$ cat src/rtl/aes_round_ctrl.sv
`default_nettype none
// ============================================================================
// Module   : aes_round_ctrl
// Brief    : AES-128 round sequencer; key add and state register around an
//            external round function. Optional abort input: AES_ROUND_CTRL_ABORT_EN.
// Revision : 1.0 - initial release
// ============================================================================
module aes_round_ctrl (
    input  logic         clk,
    input  logic         rst_n,
`ifdef AES_ROUND_CTRL_ABORT_EN
    input  logic         abort,
`endif
    input  logic         start,
    input  logic [127:0] plaintext,
    input  logic [127:0] newkey,
    input  logic [127:0] round_out,
    output logic [3:0]   counter_t,
    output logic         ok_add,
    output logic [127:0] state_out,
    output logic         last_round,
    output logic [127:0] ciphertext,
    output logic         done,
    output logic         busy
);

    localparam logic [3:0] c_first_round = 4'd1;
    localparam logic [3:0] c_last_round  = 4'd11;

    typedef enum logic [2:0] {
        S_IDLE  = 3'd0,
        S_ADD   = 3'd1,
        S_PULSE = 3'd2,
        S_STEP  = 3'd3,
        S_DONE  = 3'd4
    } state_t;

    state_t         r_state;
    state_t         w_next;
    logic [3:0]     r_counter;
    logic           r_ok_add;
    logic           r_done;
    logic [127:0]   r_pt;
    logic [127:0]   r_blk;
    logic [127:0]   r_ct;
    logic           w_abort;
    logic           w_abort_act;
    logic           w_last;
    logic [127:0]   w_add_in;

`ifdef AES_ROUND_CTRL_ABORT_EN
    assign w_abort = abort;
`else
    assign w_abort = 1'b0;
`endif

    assign w_abort_act = w_abort && (r_state != S_IDLE);
    assign w_last      = (r_counter == c_last_round);
    assign w_add_in    = (r_counter == c_first_round) ? r_pt : round_out;

    always_comb begin
        w_next = r_state;
        if (w_abort_act) begin
            w_next = S_IDLE;
        end else begin
            case (r_state)
                S_IDLE:  if (start) w_next = S_ADD;
                S_ADD:   w_next = S_PULSE;
                S_PULSE: w_next = w_last ? S_DONE : S_STEP;
                S_STEP:  w_next = S_ADD;
                S_DONE:  w_next = S_IDLE;
                default: w_next = S_IDLE;
            endcase
        end
    end

    // ok_add clocks the key-expansion stage, so it comes straight off a flop
    always_ff @(posedge clk or negedge rst_n) begin
        if (!rst_n) begin
            r_state   <= S_IDLE;
            r_counter <= c_first_round;
            r_ok_add  <= 1'b0;
            r_done    <= 1'b0;
        end else begin
            r_state  <= w_next;
            r_ok_add <= (w_next == S_PULSE);
            r_done   <= (w_next == S_DONE);
            if (w_abort_act) begin
                r_counter <= c_first_round;
            end else if (r_state == S_STEP) begin
                r_counter <= r_counter + 4'd1;
            end else if (r_state == S_DONE) begin
                r_counter <= c_first_round;
            end
        end
    end

    // ciphertext loads on entry to DONE so it matches state_out during done
    always_ff @(posedge clk or negedge rst_n) begin
        if (!rst_n) begin
            r_pt  <= '0;
            r_blk <= '0;
            r_ct  <= '0;
        end else begin
            if ((r_state == S_IDLE) && start) begin
                r_pt <= plaintext;
            end
            if ((r_state == S_ADD) && !w_abort_act) begin
                r_blk <= w_add_in ^ newkey;
            end
            if ((r_state == S_PULSE) && w_last && !w_abort_act) begin
                r_ct <= r_blk;
            end
        end
    end

    assign counter_t  = r_counter;
    assign ok_add     = r_ok_add;
    assign state_out  = r_blk;
    assign last_round = w_last;
    assign ciphertext = r_ct;
    assign done       = r_done;
    assign busy       = (r_state != S_IDLE);

endmodule
`default_nettype wire
$ cat config.mk
export PLATFORM = ihp-sg13g2
export DESIGN_NAME = aes_round_ctrl
export DESIGN_NICKNAME = d
export VERILOG_FILES = /design/src/rtl/aes_round_ctrl.sv
export SDC_FILE = /design/constraint.sdc
export NUM_CORES = 1
export LEC_CHECK = 0
export ABC_AREA = 1
export ABC_CLOCK_PERIOD_IN_PS = 1100
export BUFFER_PORTS_ARGS = -buffer_cell sg13g2_buf_2
export CAP_MARGIN = 20
export CORE_UTILIZATION = 35
export CTS_BUF_LIST = sg13g2_buf_4
export CTS_CLUSTER_SIZE = 5
export DETAILED_ROUTE_END_ITERATION = 7
export GPL_ROUTABILITY_DRIVEN = 0
export SLEW_MARGIN = 5
export SYNTH_ARGS = -nofsm -noshare
export SYNTH_HDL_FRONTEND = slang
export SYNTH_SLANG_ARGS = --single-unit
$ cat constraint.sdc
create_clock -name clk -period 1.1 [get_ports clk]
set_clock_uncertainty 0.1 [all_clocks]
set_input_delay 0.22 -clock clk [delete_from_list [all_inputs] [get_ports clk]]
set_output_delay 0.22 -clock clk [all_outputs]
set_load 0.01 [all_outputs]
---- After elaboration in Yosys (flattened, before gate mapping) ----
Index checks and enable logic that the tools add are counted.
cells by class
  $add $sub $neg .......................... 1
  multiply operators ...................... 0
  divide/modulo/power cells ............... 0
  $lt $le $gt $ge ......................... 0
  eq/ne operators ......................... 8
  shift operators ......................... 0
  multiplexer cells ....................... 6
  bitwise gates (word level) .............. 1
  reductions and logical operators ........ 5
operator list
  operator                                                         number
  128-bit two-way mux                                              1
  128-bit XOR                                                      1
  3-bit one-hot mux with 4 select lines                            1
  3-bit by 2-bit == test with 1-bit output, second input constant  3
  4-bit two-way mux                                                2
  3-bit == test, second input constant                             2
  3-bit two-way mux                                                2
  4-bit by 1-bit adder with 4-bit output, second input constant    1
  4-bit by 1-bit == test with 1-bit output, second input constant  1
  4-bit == test, second input constant                             1
  3-bit by 1-bit == test with 1-bit output, second input constant  1
  3-bit logical NOT                                                1
  3-bit nonzero test                                               1
  1-bit logical AND                                                2
  2-bit nonzero test                                               1
storage, ports and cells
  bits in registers ....................... 393
  bits in latches ......................... 0
  bits in writable memories ............... 0
  ROM bits ................................ 0
  bits of input ports ..................... 387
  output and inout bits ................... 264
  logic and storage cells ................. 28
  memories ................................ 0

---- Depth between registers and ports, before layout ----
Gate-level depths: netlist (run 1).
  depth in word-level cells ............... 4
  gate-level depth with buffers ........... 11
  gate-level depth less buffers ........... 7

---- Worst setup path after synthesis (run 1) ----
OpenSTA, ideal clock, no wires.
  kind .................................... register -> register
  start ................................... reg r_counter[1] (netlist: counter_t[1])
  end ..................................... reg r_ct[87] (netlist: ciphertext[87])
  setup time .............................. 122 ps
  arrival ................................. 926 ps
  required time ........................... 878 ps
  slack ................................... -48 ps
  stages on the path, launching flop included .. 9
  path buffers ............................ 3
  period minus slack after synthesis ...... 1148 ps
  path through ............................ dfrbpq_1 > inv_2 > nor4_2 > nand2_2 > buf_8 > buf_16 > buf_16 > nand2_1 > o21ai_1
on the way
  longest elaborated chain between the ends .. 2
RTL lines
  item                    line  source
  from (decl)             40    logic [3:0] r_counter;
  from (signal assigned)  81    r_counter <= c_first_round;
  from (signal assigned)  89    r_counter <= c_first_round;
  from (signal assigned)  91    r_counter <= r_counter + 4'd1;
  4-bit == test           58    assign w_last = (r_counter == c_last_round);
  named net last_round    21    output logic last_round,
  1-bit logical AND       111   if ((r_state == S_PULSE) && w_last && !w_abort_act) begin
  to (signal assigned)    112   r_ct <= r_blk;
  to (decl)               45    logic [127:0] r_ct;
The timed path passes the listed nets, and every way through them passes these cells.
A chain may end at the register's enable or synchronous reset.

---- Worst setup path in the final report (run 1) ----
  start ................................... reg r_counter[2] (netlist: counter_t[2])
  end ..................................... out last_round
on the way
  longest elaborated chain between the ends .. 1
RTL lines
  item           line
  4-bit == test  58
  to (decl)      21
Every way passes these cells.

==> results of run 1 <==
==> kinds of logic (layout without fill, tap and decap cells) <==
group	Yosys count	count (layout)	synth area share
AO/OA/AOI/OAI	263	263	0.06267
XOR/XNOR	1	1	0.0003813
buffers and inverters	400	2151	0.1202
flip-flops	392	392	0.5044
AND/OR/NAND/NOR	1300	1300	0.3123
==> power groups by stage <==
stage	Clock, mW	Combinational [mW]	Sequential (mW)
final	7.19	33.9	28.5
after global routing	7.79	36.1	28.7
after CTS	6.96	29.7	28.1
after detailed placement	0	21.0	28.0
after global placement	0	20.7	27.9
after floorplan	0	12.5	27.9
==> path summary, 6_finish.rpt <==
kind                                from        endpoint  slack [ns]  cells past startpoint
hold / removal             round_out[44]   state_out[44]        0.05                      6
hold reg to reg                 r_pt[77]        r_pt[77]        0.19                      2
min in group asynchronous          rst_n          ok_add        0.36                      3
setup / recovery            counter_t[2]      last_round       -0.41                      4
max in group asynchronous          rst_n  ciphertext[89]       -0.01                      6
setup reg to reg            counter_t[2]  ciphertext[33]       -0.37                     11
==> through the flow <==
stage	hold slack [ns]	std cells	setup TNS, ns
6_report	0.04532	4107	-74.00
5_1_grt	0.0003922	4107	-159.90
4_1_cts	0.009857	4003	-64.82
3_5_place_dp	0.1790	3256	-42.97
3_3_place_gp	0.1751	3255	-38.42
2_1_floorplan	0.1696	2356	-4.340
==> routing by layer <==
layer | track usage | up-vias
Metal1 | - | 11320
Metal2 | 0.3278 | 11680
Metal3 | 0.1690 | 1610
Metal4 | 0.02377 | 18
Metal5 | 0 | -
==> synthesized netlist by cell type, types with 28 or more instances <==
cell and instances:
inv_1 265, buf_2 35, nand2_1 354, buf_4 28, dfrbpq_1 392, nand2b_2 120, buf_16 35, o21ai_1 131
a21oi_1 132, nor2_1 132, nand2_2 166, nand2b_1 137, buf_8 34, nand3_1 386
==> registers in the layout (all words and copies together) (netlist names) <==
register / cells
ciphertext: 128
r_pt: 128
state_out: 128
counter_t: 4
r_state: 2
done: 1
ok_add: 1
==> worst min-delay path, stage by stage <==
cell and delay, ns:
buf_2 0.06, nand2b_2 0.09, nand3_1 0.06, nand3_1 0.06, buf_4 0.10, nand2_2 0.04
==> cell type report <==
type	count	area (µm²)
Clock buffer	97	1408
Timing Repair Buffer	1777	28000
Multi-Input combinational cell	1564	14870
Fill cell	4790	41610
Clock inverter	10	58.06
Sequential cell	392	19630
Inverter	267	1466
==> repair_timing <==
action                                 CTS  global route
setup endpoints to repair              579           649
setup buffers                          263           122
endpoints found under the hold margin  259             3
hold buffers                           380             3
pin swaps                               85            76
gates resized for setup                629           331
==> impl_metrics.yaml, run 1 <==
placed_design:
  place_area_um2: 46320
  io_buffers: 650
  hpwlAfterDp_mm: 86.23
  dp_slack_ns: -0.2172
clock_network:
  clock-sinks: 392
  htreeDepth: 4
  cts_tree: "done"
  cts_made_buffers: 97
  clockBufferDepth: 3
  insertion_delay_ns: 0.52
  path_clk_slew_ns: 0.04
  cts_root_buf: "buf_4"
setup_path:
  crit_path_end_kind: "output port"
  crit_family: "buffers and inverters"
  required_ns: 0.78
  slowest_stage: "dfrbpq_2"
  max_stage_delay_ns: 0.20
  crit_top_cell: "buf_8"
  critical_path.cell_chain: "buf_8 -> nor4_2 -> buf_2 -> buf_8"
  crit_type: "register to output port"
  cp_max_fo: 2
  path_buf_inv: 3
  critPathArrivalTime_ns: 1.19
  start_kind: "register"
route:
  vias: 24630
  drc_errors: 0
  metal3_wirelength_mm: 50.83
  wl_metal4_mm: 16.15
  firstDrtPassIters: 8
  wl_per_cell_um: 34.54
  dr.first_iter.drc_count: 2143
  routed_wl_mm: 141.9
  top_layer_used: "Metal5"
  drtAntennaViolNets: 0
  via_per_inst: 5.996
  wirelength_metal2_mm: 74.77
job:
  cap_violations: 0
logic_synthesis:
  synth_warnings: 1
  yosys.area.top_type: "dfrbpq_1"
  avgSynthCellArea_um2: 16.16
  yosysTopAreaCellShare: 0.5044
  synth-seq-area-share: 0.5044
  netlist_instances: 2356
  synth_ff_type: "dfrbpq_1"
  synth.area.top_cells: "dfrbpq_1 (50%), nand3_1 (9.2%), nand2_1 (6.7%)"
  ys_seq_elements: 392
  syn_area_um2: 38070
  ys_types: 21
  synthesis.nets: 2743
power:
  ir_drop_mv: 25.36
  p_int_mw: 48.38
  switchingPower_mw: 21.21
  powerDensity_nw_per_um2: 1064
  p_sw_frac: 0.3048
  p_total_mw: 69.59
  pwr-share-comb: 0.487
  clkPwrFrac: 0.103
  seqPwrFrac: 0.409
  power_leakage_nw: 3462
final_layout:
  final_cell_area_um2: 65430
  antenna_cells: 0
  final_util: 0.6113
  final_nets: 4486
  final_cell_mix: "buf_2 (497), buf_1 (389), nand3_1 (386), dlygate4sd3_1 (383), buf_8 (327)"
  drive_above_1_share: 0.4332
  final_common_cell: "buf_2"
  area_growth_pct: 71.88
global_route:
  grt_pass1_wl_mm: 188.6
  grt_pass1_vias: 23480
  grt_overflow: 0
  grt_start_max_net_pins: 17
  grt_usage: 0.1257
  antenna_found_initial: 0
timing:
  drv_fanout: 1
  finalSetupViolCount: 605
  period_share: 1.375
  tightest_slew_ns: 0.2695
  clock.fmax_ghz: 0.6610
  rsz0062_at_grt: "true"
  finalWorstSetupSlack_ns: -0.4128
  slew_headroom: 0.8925
  hold_viol_final: 0
  fin_crit_ns: 1.513
  final_max_slew_viol_count: 0
floorplan:
  start_util: 0.3557
  dieArea_um2: 133100
  rows: 86
  die_h_um: 364.8
  die_w_um: 364.8
  ios: 651
  taps: 0
  core_area_um2: 107000
run_status:
  violations: "max-fanout violations, negative setup slack"
  status: "complete, but fails checks"
worst_hold_path:
  hp-class: "input pin to register"
Power figures use the tool's default switching activity.
==> inputs of run 2 (changes only) <==
--- a/config.mk
+++ b/config.mk
@@ -9,11 +9,12 @@
 export ABC_CLOCK_PERIOD_IN_PS = 1100
 export BUFFER_PORTS_ARGS = -buffer_cell sg13g2_buf_2
 export CAP_MARGIN = 20
-export CORE_UTILIZATION = 35
+export CORE_UTILIZATION = 40
 export CTS_BUF_LIST = sg13g2_buf_4
 export CTS_CLUSTER_SIZE = 5
 export DETAILED_ROUTE_END_ITERATION = 7
 export GPL_ROUTABILITY_DRIVEN = 0
+export PLACE_DENSITY = 0.67
 export SLEW_MARGIN = 5
 export SYNTH_ARGS = -nofsm -noshare
 export SYNTH_HDL_FRONTEND = slang
==> run 2 against run 1 <==
Compared with the run above:
- the flow still finishes with violations (max-fanout violations, negative setup slack)
- non-clock buffer count fell by 16
- first-iteration DRC count is 18% higher
- design area rose by 1.0%
- maximum frequency is 0.21% higher
- utilization grew 8.9 points
- routed wire length is 3.0% higher
- die area fell by 11%
- critical path depth up 9
- highest routed layer unchanged
==> impl_metrics.yaml, run 2 (synthesis gave the netlist of run 1 again) <==
final_layout:
  final_util: 0.7005
  final_cell_mix: "buf_2 (506), nand3_1 (386), dlygate4sd3_1 (385), buf_1 (363), buf_8 (330)"
  drive_above_1_share: 0.4553
  area_growth_pct: 73.61
  antenna_cells: 0
  final_nets: 4470
  final_cell_area_um2: 66090
  final_common_cell: "buf_2"
  n_fill_cell: 3574
timing:
  finalWorstSetupSlack_ns: -0.4096
  clock.fmax_ghz: 0.6624
  rsz0062_at_grt: "true"
  fin_crit_ns: 1.510
  finalSetupViolCount: 624
  tightest_slew_ns: 0.2819
  final_max_slew_viol_count: 0
  hold_viol_final: 0
  slew_headroom: 0.8876
  drv_fanout: 1
  period_share: 1.372
route:
  metal3_wirelength_mm: 50.20
  wl_per_cell_um: 35.71
  wl_metal4_mm: 18.19
  drtAntennaViolNets: 0
  firstDrtPassIters: 5
  dr.first_iter.drc_count: 2531
  wirelength_metal2_mm: 77.56
  routed_wl_mm: 146.1
  via_per_inst: 6.188
  vias: 25310
  drc_errors: 0
job:
  cap_violations: 0
clock_network:
  path_clk_slew_ns: 0.05
  cts_tree: "done"
  clockBufferDepth: 3
  insertion_delay_ns: 0.53
  cts_made_buffers: 97
  cts_root_buf: "buf_4"
  clock-sinks: 392
  htreeDepth: 4
setup_path:
  crit_type: "register to register"
  critical_path.cell_chain: "buf_1 -> buf_2 -> nor2_2 -> buf_2 -> buf_8 -> buf_16 -> buf_16 -> buf_16 -> nand3_1 -> nand2_2 -> nand2b_1 -> nand3_1 -> nand2_1"
  cp_max_fo: 8
  max_stage_delay_ns: 0.18
  required_ns: 1.39
  start_kind: "register"
  slowest_stage: "dfrbpq_1"
  path_buf_inv: 7
  r2r_cells: 13
  reg2reg_slack_ns: -0.41
  crit_path_end_kind: "register"
  crit_family: "buffers and inverters"
  critPathArrivalTime_ns: 1.80
  crit_top_cell: "buf_16"
  cp.depth: 13
run_status:
  status: "complete, but fails checks"
  violations: "max-fanout violations, negative setup slack"
worst_hold_path:
  min_path_cells: 4
  hp-class: "input pin to register"
power:
  power_leakage_nw: 2683
  powerDensity_nw_per_um2: 1087
  ir_drop_mv: 34.88
floorplan:
  rows: 81
  core_area_um2: 94350
  start_util: 0.4035
  die_h_um: 343.5
  dieArea_um2: 118000
  ios: 651
  taps: 0
  die_w_um: 343.5
global_route:
  antenna_found_initial: 0
  grt_pass1_vias: 21650
  grt_usage: 0.1284
  grt_start_max_net_pins: 17
  grt_pass1_wl_mm: 171.4
  grt_overflow: 0
placed_design:
  hpwlAfterDp_mm: 83.54
  place_area_um2: 46140
  dp_slack_ns: -0.3838
  io_buffers: 650
-- run 2: changes by cell type in the layout (fill, tap and decap cells not counted), moves of 6 or more --
cell     previous run  this run
a21oi_1           104        74
a21oi_2            28        58
buf_1             389       363
buf_16            132       145
buf_2             497       506
buf_4             146       129
nand2_1           304       310
nand2_2           216       210
nor2_1             67        19
nor2_2             66       114
-- run 2: final cells by class --
cell class	count	area, µm²	share of cell area
timing repair buffer	1761	28340	0.4288
sequential	392	19640	0.2972
clock inverter	9	52.62	0.0007961
inverter	267	1471	0.02226
multi-input combinational	1564	15180	0.2297
clock buffer	97	1408	0.02130
-- run 2: timing repair --
action	in CTS	in global routing
setup endpoints to repair	643	655
pin swaps	135	95
resized for setup	264	826
hold buffers	385	0
setup buffers	59	298
endpoints found under the hold margin	261	0
-- run 2: per-stage QoR --
stage               hold slack [ns]  power [mW]  TNS (ns)  cells
detailed placement           0.1797       49.05    -44.87   3257
CTS                         0.05807       60.32    -82.15   3805
global route                0.07450       74.73   -162.72   4090
floorplan                    0.1696       40.37    -4.340   2356
finish                       0.1450       71.82    -94.55   4090
global placement             0.1754       48.59    -35.60   3251
-- run 2: worst paths after layout --
| kind | from | end |
|---|---|---|
| setup / recovery | counter_t[0] | state_out[66] |
| setup reg to reg | counter_t[0] | state_out[66] |
| hold / removal | plaintext[83] | r_pt[83] |
| min in group asynchronous | rst_n | state_out[20] |
| hold reg to reg | r_pt[126] | r_pt[126] |
| max in group asynchronous | rst_n | ciphertext[105] |
-- run 2: routing by layer --
layer / track usage / vias to the layer above / part of all wire
Metal1: - / 11310 / -
Metal2: 0.3399 / 12140 / 0.53
Metal3: 0.1723 / 1847 / 0.34
Metal4: 0.01945 / 19 / 0.12
Metal5: 0 / - / 0.00075
-- run 2: power by group --
group	internal (mW)	switching, mW
registers	26.4	2.47
logic	20.0	15.7
clock network	3.26	3.92
-- run 2: worst reg2reg max path, stage delays in order, from the launching register on --
cell	delay, ns
dfrbpq_1	0.18
buf_1	0.07
buf_2	0.08
nor2_2	0.10
buf_2	0.12
buf_8	0.10
buf_16	0.09
buf_16	0.08
buf_16	0.08
nand3_1	0.13
nand2_2	0.06
nand2b_1	0.07
nand3_1	0.07
nand2_1	0.08
==> inputs of run 3 (changes only) <==
--- a/config.mk
+++ b/config.mk
@@ -6,7 +6,7 @@
 export NUM_CORES = 1
 export LEC_CHECK = 0
 export ABC_AREA = 1
-export ABC_CLOCK_PERIOD_IN_PS = 1100
+export ABC_CLOCK_PERIOD_IN_PS = 1200
 export BUFFER_PORTS_ARGS = -buffer_cell sg13g2_buf_2
 export CAP_MARGIN = 20
 export CORE_UTILIZATION = 40
@@ -14,7 +14,9 @@
 export CTS_CLUSTER_SIZE = 5
 export DETAILED_ROUTE_END_ITERATION = 7
 export GPL_ROUTABILITY_DRIVEN = 0
+export MAX_ROUTING_LAYER = Metal4
 export PLACE_DENSITY = 0.67
+export SKIP_LAST_GASP = 1
 export SLEW_MARGIN = 5
 export SYNTH_ARGS = -nofsm -noshare
 export SYNTH_HDL_FRONTEND = slang
==> constraint.sdc (replaced) <==
create_clock -name clk -period 1.2 [get_ports clk]
set_clock_uncertainty 0.1 [all_clocks]
set_input_delay 0.24 -clock clk [delete_from_list [all_inputs] [get_ports clk]]
set_output_delay 0.24 -clock clk [all_outputs]
set_load 0.01 [all_outputs]
==> run 3 against run 2 <==
Compared with the run above:
- the run still ends with max-fanout violations, negative setup slack unresolved
- routed wire length decreased by 10%
- combinational power decreased by 27%
- power decreased by 18%
- hold slack got worse by 0.065 ns
- register-to-register slack improved by 0.17 ns
- critical endpoint is now last_round
- critical path depth decreased by 9
==> impl_metrics.yaml, run 3 (synthesis gave the netlist of run 1 again) <==
placed_design:
  hpwlAfterDp_mm: 82.93
  io_buffers: 650
  place_area_um2: 45530
  dp.cells: 3226
timing:
  fin_crit_ns: 1.503
  hold_viol_final: 0
  clock.fmax_ghz: 0.6653
  fin_tns_setup_ns: -26.84
  finalSetupViolCount: 266
  final_max_slew_viol_count: 0
  slew_headroom: 0.9104
  rsz0062_at_grt: "true"
  hold_slack_ns: 0.08053
  drv_fanout: 1
  tightest_slew_ns: 0.2246
  period_share: 1.253
  finalWorstSetupSlack_ns: -0.3032
final_layout:
  drive_above_1_share: 0.4099
  n_fill_cell: 4120
  final_cells: 3991
  antenna_cells: 0
  area_growth_pct: 60.98
  final_common_cell: "buf_2"
  final_nets: 4375
  final-seq-area_um2: 19650
  final_cell_area_um2: 61290
  final_cell_mix: "buf_2 (545), nand3_1 (386), dlygate4sd3_1 (385), nand2_1 (337), buf_1 (331)"
  multi_input_area_um2: 14480
setup_path:
  critical_path.cell_chain: "buf_2 -> nor4_2 -> buf_2 -> buf_8"
  critPathArrivalTime_ns: 1.16
  slowest_stage: "dfrbpq_2"
  crit_top_cell: "buf_2"
  start_kind: "register"
  cp_max_fo: 3
  required_ns: 0.86
  crit_type: "register to output port"
  max_stage_delay_ns: 0.20
  crit_path_end_kind: "output port"
  reg2reg_slack_ns: -0.24
global_route:
  grt_use_metal4: 0.01544
  grt_start_max_net_pins: 17
  grt_use_metal2: 0.3275
  grt.busiest_layer: "Metal2"
  grt_usage: 0.1712
  gr-usage-metal3: 0.1709
  antenna_found_initial: 0
  grt_pass1_vias: 21180
  grt_overflow: 0
  grt_pass1_wl_mm: 166.3
clock_network:
  insertion_delay_ns: 0.54
  cts_root_buf: "buf_4"
  htreeDepth: 4
  cts_made_buffers: 97
  cts_tree: "done"
  path_clk_slew_ns: 0.05
  clock-sinks: 392
  clockBufferDepth: 3
route:
  drc_errors: 0
  drtAntennaViolNets: 0
  dr.first_iter.drc_count: 1911
  vias: 23670
  via_per_inst: 5.931
  firstDrtPassIters: 5
  wl_per_cell_um: 32.79
  routed_wl_mm: 130.9
floorplan:
  die_w_um: 343.5
  core_area_um2: 94350
  dieArea_um2: 118000
  taps: 0
  rows: 81
  die_h_um: 343.5
  start_util: 0.4035
  ios: 651
power:
  p_total_mw: 59.06
  powerDensity_nw_per_um2: 963.8
  power_leakage_nw: 2814
  ir_drop_mv: 17.29
run_status:
  status: "complete, but fails checks"
  violations: "max-fanout violations, negative setup slack"
job:
  cap_violations: 0
worst_hold_path:
  hp-class: "input pin to register"
run 3: cell types whose count changed in the layout (fill, tap and decap cells not counted), sizes merged:
| cell | change |
|---|---|
| inv | -4 |
| buf | -95 |
run 3: area by class of cell:
type                       instances  share of cell area
clock buffer                      97             0.02297
sequential                       392              0.3206
clock inverter                     5           0.0005625
timing repair buffer            1666              0.3957
multi-input combinational       1564              0.2362
inverter                         267             0.02392
run 3: routing by layer:
metal	up-vias	wire length (µm)
Metal5	-	0
Metal2	11130	69930
Metal4	0	14390
Metal1	11080	-
Metal3	1466	46530
run 3: where the power goes:
group / internal (mW) / switching [mW]
clock: 2.98 / 3.53
sequential: 24.2 / 2.18
combinational: 13.7 / 12.4
run 3: final timing paths:
path / from / to / cells after the start
worst max-delay path: counter_t[0] / last_round / 4
worst min-delay path: start / r_pt[100] / 6
worst max register to register: counter_t[1] / state_out[51] / 11
worst min register to register: r_pt[39] / r_pt[39] / 2
max in group asynchronous: rst_n / ciphertext[121] / 5
min in group asynchronous: rst_n / state_out[21] / 2
run 3: repair_timing:
action / 4_1_cts / 5_1_grt
pin swaps: 1 / 103
setup buffers: 4 / 278
endpoints found under the hold margin: 257 / 1
hold buffers: 384 / 1
cloned: 0 / 0
resized for setup: 11 / 705
setup endpoints to repair: 438 / 572
run 3: critical path: cells and delay by family, from the launching register on:
family	cells	cell delay, ns
simple gates	1	0.15
buf+inv	3	0.29
flops	1	0.20
run 3: per-stage QoR:
stage,util,setup slack (ns)
global route,0.6495,-0.5309
floorplan,-,0.05246
finish,0.6495,-0.3032
detailed placement,0.4825,-0.2798
global placement,0.4824,-0.2491
CTS,0.5650,-0.3535
